**src/rtl/ram.sv**
```systemverilog
// Single-port synchronous RAM with registered, write-first read data.
// Asynchronous active-low reset clears every word and the output register.
module ram #(
  parameter int DATA_W = 9,
  parameter int ADDR_W = 5,
  parameter int DEPTH  = 32
) (
  input  logic              clk,
  input  logic              res,
  input  logic              wr,
  input  logic [ADDR_W-1:0] addr,
  input  logic [DATA_W-1:0] din,
  output logic [DATA_W-1:0] dout
);

  localparam logic [ADDR_W:0] DEPTH_C = (ADDR_W+1)'(DEPTH);

  logic [DATA_W-1:0] mem_q [DEPTH];
  logic [DATA_W-1:0] mem_d [DEPTH];
  logic [DATA_W-1:0] dout_q;
  logic [DATA_W-1:0] dout_d;
  logic [DATA_W-1:0] rd_data;
  logic              in_range;

  assign in_range = ({1'b0, addr} < DEPTH_C);

  always_comb begin
    rd_data = '0;
    for (int i = 0; i < DEPTH; i++) begin
      if (addr == ADDR_W'(i)) rd_data = mem_q[i];
    end
  end

  always_comb begin
    for (int i = 0; i < DEPTH; i++) mem_d[i] = mem_q[i];
    dout_d = '0;
    if (in_range) begin
      if (wr) begin
        dout_d = din;
        for (int i = 0; i < DEPTH; i++) begin
          if (addr == ADDR_W'(i)) mem_d[i] = din;
        end
      end else begin
        dout_d = rd_data;
      end
    end
  end

  // Storage lives in flops so the async clear can reach every word.
  always_ff @(posedge clk or negedge res) begin
    if (!res) begin
      for (int i = 0; i < DEPTH; i++) mem_q[i] <= '0;
      dout_q <= '0;
    end else begin
      for (int i = 0; i < DEPTH; i++) mem_q[i] <= mem_d[i];
      dout_q <= dout_d;
    end
  end

  assign dout = dout_q;

endmodule

```
**config.mk**
```make
export PLATFORM = asap7
export DESIGN_NAME = ram
export DESIGN_NICKNAME = d
export VERILOG_FILES = /design/src/rtl/ram.sv
export SDC_FILE = /design/constraint.sdc
export NUM_CORES = 1
export LEC_CHECK = 0
export BUFFER_PORTS_ARGS = -buffer_cell BUFx2_ASAP7_75t_R
export CAP_MARGIN = 20
export CORE_MARGIN = 1
export CORE_UTILIZATION = 55
export CORNER = WC
export DETAILED_ROUTE_END_ITERATION = 16
export PLACE_DENSITY = 0.75
export SLEW_MARGIN = 25
export SYNTH_ARGS = -nofsm -noshare
export SYNTH_HDL_FRONTEND = slang
export SYNTH_SLANG_ARGS = --single-unit
```
**constraint.sdc**
```tcl
# times in ps, capacitances in fF
create_clock -name clk -period 320 [get_ports clk]
set_input_delay 0 -clock clk [delete_from_list [all_inputs] [get_ports clk]]
set_output_delay 0 -clock clk [all_outputs]
set_load 1 [all_outputs]
```
==> Word-level counts from Yosys, hierarchy flattened <==
Cells that the tools add are included.
{ "classes": {"mux": 33, "magnitude_cmp": 0, "n_div": 0, "n_reduce_logical": 33, "n_shift": 0, "bitwise_logic": 0, "multipliers": 0, "eq_ne": 31, "n_addsub": 0} }
{ "ops": {"columns": ["op", "count"], "rows": [
  ["$mux 9", 33],
  ["$eq 5x5->1 const B", 16],
  ["$reduce_and 2->1", 32],
  ["$eq 5x4->1 const B", 8],
  ["$eq 5x3->1 const B", 4],
  ["$eq 5x2->1 const B", 2],
  ["$eq 5x1->1 const B", 1],
  ["$logic_not 5->1", 1]
]} }
{ "word_totals": {"output_inout_bits": 9, "ram_bits": 0, "mem_count": 0, "word_cells": 130, "reg_bits": 297, "mem_bits_ro": 0, "in_bits": 17, "latchBits": 0} }

==> Logic depth before layout (Yosys ltp) <==
Gate-level depths: netlist of the first run.
{ "depth": {"word_depth": 34, "mapped_depth": 10, "mapped_depth_nobuf": 6} }

==> Worst setup path after synthesis of the first run <==
OpenSTA, ideal clock, no wires.
{ "synth_path": {"kind": "in2reg", "startpoint": "input port addr[1]", "endpoint": "register mem_q[106] in the netlist's numbering", "arrival_ps": 336.5, "path_slack_ps": -50.6, "path_stages": 10, "n_path_buf": 5, "required_time_ps": 285.9, "cell_sequence": "BUFx6f -> OR2x2 -> BUFx6f -> OR4x1 -> BUFx6f -> OR2x6 -> BUFx12f -> BUFx12f -> NAND2x2 -> OA21x2"} }
{ "synth_via": {"elab_chain_len": 2} }
{ "synth_lines": {"columns": ["item", "line", "rtl"], "rows": [
  ["from (decl)", "11", "input logic [ADDR_W-1:0] addr,"],
  ["$eq 5x5->1", "41", "if (addr == ADDR_W'(i)) mem_d[i] = din;"],
  ["$reduce_and 2->1 (no line)", null, null],
  ["to (decl)", "18", "logic [DATA_W-1:0] mem_q [DEPTH];"]
]} }
Every way passes these cells.
A chain may end at the register's enable or synchronous reset.

==> Worst setup path after layout of the first run <==
{ "layout_path": {"startpoint": "register mem_q[28] in the netlist's numbering", "endpoint": "register dout_q[1], in the netlist dout[1]"} }
{ "layout_via": {"elab_chain_len": 5} }
{ "layout_lines": {"columns": ["item", "line", "rtl"], "rows": [
  ["$mux 9 (4 in a row)", "30", "if (addr == ADDR_W'(i)) rd_data = mem_q[i];"],
  ["$mux 9", "38", "if (wr) begin"],
  ["via dout_d[1]", "21", "logic [DATA_W-1:0] dout_d;"],
  ["to (signal assigned)", "56", "dout_q <= dout_d;"],
  ["to (decl)", "20", "logic [DATA_W-1:0] dout_q;"]
]} }
The timed path passes the listed nets, and every way through them passes these cells.

==> results of run 1 <==
==> layout by cell type, fill, tap and decap left out, types with 43 or more instances in the layout <==
| cell | n |
|---|---|
| DFFASRHQNx1 | 297 |
| BUFx3 | 47 |
| OA22x2 | 105 |
| OA21x2 | 210 |
| BUFx6f | 69 |
| BUFx2 | 160 |
| BUFx8 | 43 |
| NAND2x1 | 202 |
| NOR2x1 | 79 |
| AO21x1 | 78 |
| TIEHIx1 | 297 |
==> worst max-delay path, cell delays in order (launching register included) <==
cell and delay (ps):
DFFASRHQNx1 104, OR5x1 70, OA211x2 56, OA211x2 57, AND4x1 29, AOI22x1 21
==> registers in the layout, summed over array words and instances (netlist names) <==
| name | cells |
|---|---|
| mem_q | 288 |
| dout | 9 |
==> stage by stage <==
stage               setup WS (ps)  cell area [um^2]
detailed placement         -104.2             242.8
floorplan                  -39.43             232.5
finish                     -53.98             255.7
CTS                        -48.22             255.4
global placement           -102.8             242.8
global route               -58.18             255.7
==> power groups by stage <==
stage | clock network [mW] | logic [mW] | registers (mW)
3_3_place_gp | 0 | 0.467 | 1.20
4_1_cts | 0.714 | 0.488 | 1.19
6_report | 0.716 | 0.494 | 1.19
3_5_place_dp | 0 | 0.476 | 1.20
5_1_grt | 0.744 | 0.516 | 1.20
2_1_floorplan | 0 | 0.395 | 1.17
==> repair_timing <==
action / 4_1_cts / 5_1_grt
pin swaps: 8 / 5
hold buffers: 46 / 0
hold endpoints to repair: 580 / 0
setup buffers: 1 / 1
setup endpoints to repair: 6 / 8
==> cells by family after synthesis <==
| kind of cell | count (synthesis) | share of synthesized area [%] |
|---|---|---|
| flip-flops | 297 | 52.39 |
| AO/OA/AOI/OAI | 441 | 23.34 |
| other | 1 | 0.02035 |
| AND/OR/NAND/NOR | 416 | 17.92 |
| buffers and inverters | 150 | 6.330 |
==> layer usage <==
metal	vias up	share of wire [%]	GRT usage (%)
M1	5214	-	-
M2	8818	31	34.92
M3	1574	48	28.88
M4	134	18	5.590
M5	6	2.4	2.742
M6	0	0.15	0
M7	-	0	0
==> worst paths after layout <==
path / from / endpoint / slack, ps / cells after the start
min: din[4] / mem_q[85] / 12 / 6
max reg2reg: mem_q[28] / dout[1] / -54 / 5
max in group asynchronous: res / mem_q[177] / 118 / 7
min reg2reg: mem_q[189] / mem_q[189] / 83 / 1
max: mem_q[28] / dout[1] / -54 / 5
min in group asynchronous: res / mem_q[256] / 17 / 6
==> cell type report <==
class	instances	area, um^2
tap	144	4.199
multi-input combinational	857	89.42
timing repair buffer	276	26.30
clock buffer	57	8.879
inverter	23	1.079
sequential	297	112.6
fill	1915	127.5
clock inverter	3	0.2187
tie	297	12.99
==> flow_metrics.tcl, run 1 <==
set metrics [dict create \
    leakage_nw 2713 \
    start_util_pct 56.09 \
    post-route-util_pct 66.73 \
    period_share_pct 116.9 \
    vias 15750 \
    wl_m4_um 1041 \
    wl_per_cell_um 2.975 \
    synth_area_um2 214.9 \
    die_w_um 21.77 \
    finalHoldViolCount 0 \
    totalPowerFinal_mw 2.401 \
    synth.top_cells.by_count "DFFASRHQNx1 (297), OA21x2 (210), NAND2x1 (208)" \
    cp-start-kind "flop" \
    cts_sinks 297 \
    hold_path.class "primary input to flop" \
    critical_path.max_fanout 2 \
    dp_hpwl_um 4087 \
    fin_cells 1954 \
    grt_pass1_wl_um 8471 \
    gp_congestion 0.6267 \
    clock_latency_ps 145 \
    synthArstFlopShare_pct 100.0 \
    hold_slack_ps 11.64 \
    synth.most_common_cell "DFFASRHQNx1" \
    setup_slack_ps -53.98 \
    pin_count 26 \
    worst_clock_skew_ps 11.66 \
    end_kind "flop" \
    power_density_mw_per_mm2 9391 \
    grt_overflow 0 \
    net-switching-power_mw 0.6564 \
    netlist_top_cells_area "DFFASRHQNx1 (52%), OA21x2 (10%), NAND2x1 (8.5%)" \
    grt_pass1_vias 13490 \
    drt_iter0_drc 402 \
    rsz0062_at_grt "true" \
    cap_violations 0 \
    ys_types 30 \
    crit_type "flop to flop" \
    place_inst 1846 \
    yosysSeqAreaShare_pct 52.39 \
    via_per_inst 8.058 \
    fmax_ghz 2.674 \
    finalSetupViolations 6 \
    area_growth_pct 18.97 \
    rows 72 \
    avgSynthCellArea_um2 0.1647 \
    swShare_pct 27.34 \
    die_y_um 21.77 \
    htreeDepth 2 \
    wl_m2_um 1816 \
    outcome "complete, but fails checks" \
    p_seq_share_pct 49.6 \
    yosys_most_used_dff "DFFASRHQNx1" \
    diodes 0 \
    core_um2 383.2 \
    ant_nets 0 \
    synth_cells 1305 \
    finalMaxSlewViolations 0 \
    tightest_slew_ps 181.2 \
    first_pass_iters 6 \
    route.m3.wl_um 2803 \
    grt_max_degree 64 \
    cts_tree "done" \
    wirelength_um 5813 \
    fin_tns_setup_ps -178.5 \
    nets 1806 \
    p_clk_share_pct 29.8 \
    yosysWarnings 1 \
    final.min_clock_period_ps 374.0 \
    internal_power_mw 1.742 \
    drive_gt1_share_pct 39.94 \
    timing.slew.headroom_pct 43.38 \
    cp_data_arrival_time_ps 480 \
    dieArea_um2 473.8 \
    ir_worst_vdd_v 0.004258 \
    grt_usage_pct 14.62 \
    route.detailed.drc 0 \
    clock-root-buffer "BUFx4" \
    p_comb_share_pct 20.6 \
    cts_buffer_depth 3 \
    clk_pin_slew_ps 23 \
    synth-seq-cells 297 \
    netlist.area_leader.share_pct 52.39 \
    cts_made_buffers 37 \
    synth_largest_area_cell "DFFASRHQNx1" \
    violations "setup timing" \
    port_buffers 25 \
    required_ps 426 \
]
(Power assumes the default switching activity.)
==> inputs of run 2 (changes only) <==
--- a/config.mk
+++ b/config.mk
@@ -11,7 +11,9 @@
 export CORE_UTILIZATION = 55
 export CORNER = WC
 export DETAILED_ROUTE_END_ITERATION = 16
+export GPL_TIMING_DRIVEN = 0
 export PLACE_DENSITY = 0.75
+export SKIP_LAST_GASP = 1
 export SLEW_MARGIN = 25
 export SYNTH_ARGS = -nofsm -noshare
 export SYNTH_HDL_FRONTEND = slang
==> run 2 against run 1 <==
Compared with the run above: the flow finishes with violations (hold timing, setup timing); sequential share of layout area is 0.15 points lower; largest cell class unchanged; fmax is 3.5% lower; worst hold slack worse by 110 ps; critical endpoint unchanged; combinational power is 2% higher; highest routed layer is now M7; power is 2.7% higher; cell area is 0.33% higher.
==> flow_metrics.tcl, run 2 (synthesis gave the netlist of run 1 again) <==
set metrics [dict create \
    drt_iter0_drc 497 \
    fillCellCount 1887 \
    core_um2 383.2 \
    finalHoldViolCount 7 \
    cts_made_buffers 38 \
    port_buffers 23 \
    grt_overflow 0 \
    clock_latency_ps 151 \
    cap_violations 0 \
    clock-root-buffer "BUFx4" \
    design_area_um2 256.5 \
    cp_data_arrival_time_ps 494 \
    rows 72 \
    start_util_pct 56.09 \
    cp-start-kind "flop" \
    ir_worst_vdd_v 0.003907 \
    finalSetupViolations 8 \
    die_y_um 21.77 \
    timing.slew.headroom_pct 41.71 \
    route.detailed.drc 0 \
    rsz0062_at_grt "true" \
    pin_count 26 \
    wl_per_cell_um 3.473 \
    ant_nets 0 \
    hold_path.class "primary input to flop" \
    cts_sinks 297 \
    end_kind "flop" \
    critical_path.max_fanout 2 \
    tightest_slew_ps 186.5 \
    grt_pass1_wl_um 9168 \
    final.min_clock_period_ps 387.3 \
    grt_usage_pct 16.49 \
    wirelength_um 6650 \
    period_share_pct 121.0 \
    outcome "complete, but fails checks" \
    htreeDepth 2 \
    cts_tree "done" \
    totalPowerFinal_mw 2.467 \
    first_pass_iters 4 \
    grt_max_degree 56 \
    drive_gt1_share_pct 38.62 \
    slowest_delay_ps 102 \
    area_growth_pct 19.36 \
    diodes 0 \
    crit_type "flop to flop" \
    crit_slowest_cell "DFFASRHQNx1" \
    crit_path_frequent_cell "OA211x2" \
    via_per_inst 8.437 \
    die_w_um 21.77 \
    largest_reg_flops 288 \
    setup_slack_ps -67.35 \
    grt_pass1_vias 13470 \
    placed_area_um2 241.0 \
    wl_m4_um 1283 \
    clk_pin_slew_ps 24 \
    fmax_ghz 2.582 \
    cts_buffer_depth 3 \
    required_ps 426 \
    nets 1760 \
    dpl_worst_slack_ps -121.0 \
    wl_m2_um 1983 \
    dieArea_um2 473.8 \
    violations "hold timing, setup timing" \
    top_register "mem_q" \
    dp_hpwl_um 4537 \
    vias 16160 \
    finalMaxSlewViolations 0 \
    worst_clock_skew_ps 12.63 \
    final_cell_mix "DFFASRHQNx1 (297), TIEHIx1 (297), OA21x2 (210), NAND2x1 (202), BUFx2 (141)" \
    crit_chain "OR5x1, OA211x2, OA211x2, AND4x1, AOI22x1" \
    power_density_mw_per_mm2 9616 \
    leakage_nw 2738 \
    gp_congestion 0.6682 \
    hold_slack_ps -103.1 \
    route.m3.wl_um 3141 \
]
-- run 2: worst max-delay path, delay by kind of cell (launching register included) --
family	cells	cell delay, ps
DFF	1	102
and+or+nand+nor	2	101
AOI/OAI and AO/OA	3	141
-- run 2: final cells by class --
cell class                      instances  area, um^2  share of cell area, %
Sequential cell                       297       112.6                  43.89
Multi-Input combinational cell        857       89.26                  34.80
Tie cell                              297       12.99                  5.064
Clock buffer                           65       9.710                  3.785
Buffer                                127       16.59                  6.468
Inverter                               23       1.079                 0.4206
Clock inverter                          3      0.2479                0.09662
Tap cell                              144       4.199                  1.637
Timing Repair Buffer                  102       9.856                  3.842
-- run 2: per-layer routing --
layer / GRT usage, % / vias to the layer above / part of all wire [%]
M7: 0 / - / 0.030
M2: 37.59 / 9048 / 30
M1: - / 5129 / -
M5: 4.393 / 14 / 3.4
M4: 7.626 / 188 / 19
M6: 0.1048 / 2 / 0.17
M3: 31.97 / 1776 / 47
-- run 2: repair_timing --
| item | CTS | global route |
|---|---|---|
| setup buffers | 8 | 2 |
| resized for setup | 1 | 0 |
| pin swaps | 9 | 1 |
| gates cloned | 0 | 1 |
| hold endpoints to repair | 449 | 20 |
| hold buffers | 56 | 6 |
| setup endpoints to repair | 7 | 59 |
-- run 2: power breakdown --
part           internal (mW)  total, mW  switching (mW)
clock network          0.444      0.762           0.318
registers               1.04       1.20           0.155
logic                  0.292      0.506           0.212
total                   1.78       2.47           0.685
-- run 2: worst paths after layout --
check                           cells past startpoint    endpoint       from  slack, ps
worst max register to register                      5     dout[1]  mem_q[28]        -67
worst max-delay path                                5     dout[1]  mem_q[28]        -67
worst min-delay path                                2     dout[8]         wr       -103
worst min register to register                      1   mem_q[81]  mem_q[81]         84
max in group asynchronous                          11   mem_q[52]        res         32
min in group asynchronous                           7  mem_q[144]        res         10
-- run 2: metrics by stage --
step	util, %	setup TNS (ps)	cells
6_report	66.95	-212.7	1915
5_1_grt	66.95	-229.5	1915
4_1_cts	66.71	-188.8	1906
3_5_place_dp	62.89	-19870	1774
3_3_place_gp	62.21	-200676	1768
2_1_floorplan	-	-966.4	1601
==> inputs of run 3 (changes only) <==
--- a/config.mk
+++ b/config.mk
@@ -13,6 +13,7 @@
 export DETAILED_ROUTE_END_ITERATION = 16
 export GPL_TIMING_DRIVEN = 0
 export PLACE_DENSITY = 0.75
+export SKIP_CTS_REPAIR_TIMING = 1
 export SKIP_LAST_GASP = 1
 export SLEW_MARGIN = 25
 export SYNTH_ARGS = -nofsm -noshare
==> run 3 against run 2 <==
Compared with the run above: the flow still finishes with violations (hold timing, setup timing); clock skew decreased by 0.50 ps; final cell count is 0.26% lower; sequential power barely moved; flip-flop and latch count unchanged; power fell by 0.19%; critical path type unchanged; worst hold slack better by 2.4 ps; global-route usage shrank 0.17 points; clock power is essentially flat; combinational power barely moved; critical path depth did not move; cell area down 0.24%; via count rose by 0.68%.
==> flow_metrics.tcl, run 3 (synthesis gave the netlist of run 1 again) <==
set metrics [dict create \
    outcome "complete, but fails checks" \
    violations "hold timing, setup timing" \
    clk_pin_slew_ps 23 \
    ir_worst_vdd_v 0.003919 \
    dpl_worst_slack_ps -121.0 \
    pin_count 26 \
    start_util_pct 56.09 \
    fin_tns_setup_ps -222.3 \
    finalSetupViolations 9 \
    slowest_delay_ps 106 \
    hold_slack_ps -100.6 \
    worst_clock_skew_ps 12.13 \
    cp-start-kind "flop" \
    route.m3.wl_um 3126 \
    cts_buffer_depth 3 \
    final.min_clock_period_ps 392.7 \
    clock_latency_ps 148 \
    reg2reg_setup_slack_ps -73 \
    cts_made_buffers 38 \
    timing.slew.headroom_pct 41.51 \
    highest_layer "M6" \
    first_pass_iters 5 \
    diodes 0 \
    grt_overflow 0 \
    final_cell_mix "DFFASRHQNx1 (297), TIEHIx1 (297), OA21x2 (210), NAND2x1 (202), BUFx2 (137)" \
    die_y_um 21.77 \
    crit_chain "OR5x1, OA211x2, OA211x2, AND4x1, AOI22x1" \
    post-route-util_pct 66.79 \
    fmax_ghz 2.547 \
    setup_slack_ps -72.68 \
    hold_path.class "primary input to flop" \
    htreeDepth 2 \
    top_register "mem_q" \
    vias 16270 \
    crit_path_frequent_cell "OA211x2" \
    dieArea_um2 473.8 \
    grt_pass1_wl_um 9049 \
    wirelength_um 6626 \
    rows 72 \
    fin_cells 1910 \
    grt_max_degree 56 \
    cts_sinks 297 \
    dp_hpwl_um 4537 \
    cp_data_arrival_time_ps 497 \
    end_kind "flop" \
    route.detailed.drc 0 \
    area_growth_pct 19.08 \
    power_density_mw_per_mm2 9620 \
    crit_type "flop to flop" \
    grt_pass1_vias 13170 \
    wl_m2_um 1991 \
    gp_congestion 0.6682 \
    die_w_um 21.77 \
    finalMaxSlewViolations 0 \
    tightest_slew_ps 187.2 \
    required_ps 424 \
    grt_usage_pct 16.31 \
    nets 1755 \
    place_inst 1774 \
    wl_per_cell_um 3.469 \
    cap_violations 0 \
    core_um2 383.2 \
    cts_tree "done" \
    rsz0062_at_grt "true" \
    crit_slowest_cell "DFFASRHQNx1" \
    finalHoldViolCount 7 \
    drive_gt1_share_pct 38.45 \
    period_share_pct 122.7 \
    port_buffers 23 \
    drt_iter0_drc 469 \
    leakage_nw 2726 \
    placed_area_um2 241.0 \
    critical_path.max_fanout 2 \
    ant_nets 0 \
    totalPowerFinal_mw 2.462 \
    clock-root-buffer "BUFx4" \
    via_per_inst 8.517 \
    largest_reg_flops 288 \
    design_area_um2 255.9 \
    wl_m4_um 1248 \
]
## run 3: cell types whose count changed in the layout (fill, tap and decap cells not counted), sizes merged
| cell | change |
|---|---|
| BUF | -5 |
## run 3: area by class of cell
type | instances | area [um^2]
Sequential cell | 297 | 112.6
Clock buffer | 65 | 9.710
Clock inverter | 3 | 0.2479
Buffer | 127 | 16.59
Timing Repair Buffer | 97 | 9.244
Fill cell | 1884 | 127.3
Tap cell | 144 | 4.199
Multi-Input combinational cell | 857 | 89.26
Inverter | 23 | 1.079
Tie cell | 297 | 12.99
## run 3: path summary, 6_finish.rpt
path	startpoint	end	cells past startpoint
setup / recovery	mem_q[28]	dout[1]	5
hold / removal	wr	dout[8]	2
setup reg to reg	mem_q[28]	dout[1]	5
hold reg to reg	mem_q[81]	mem_q[81]	1
max in group asynchronous	res	mem_q[52]	11
min in group asynchronous	res	mem_q[144]	7
## run 3: report_power, final
| group | leakage [nW] | total, mW | internal [mW] | switching (mW) |
|---|---|---|---|---|
| clock | 180 | 0.761 | 0.444 | 0.317 |
| sequential | 820 | 1.20 | 1.04 | 0.155 |
| combinational | 1730 | 0.503 | 0.290 | 0.211 |
## run 3: layer usage
metal | up-vias | global-route usage, %
M7 | - | 0
M6 | 0 | 0.1048
M1 | 5119 | -
M4 | 174 | 7.227
M3 | 1788 | 31.56
M2 | 9176 | 37.68
M5 | 10 | 4.249
## run 3: worst max-delay path: cells and delay by family, from the launching register on
| family | cells | cell delay [ps] |
|---|---|---|
| and+or+nand+nor | 2 | 102 |
| DFF | 1 | 106 |
| AOI/OAI and AO/OA | 3 | 142 |
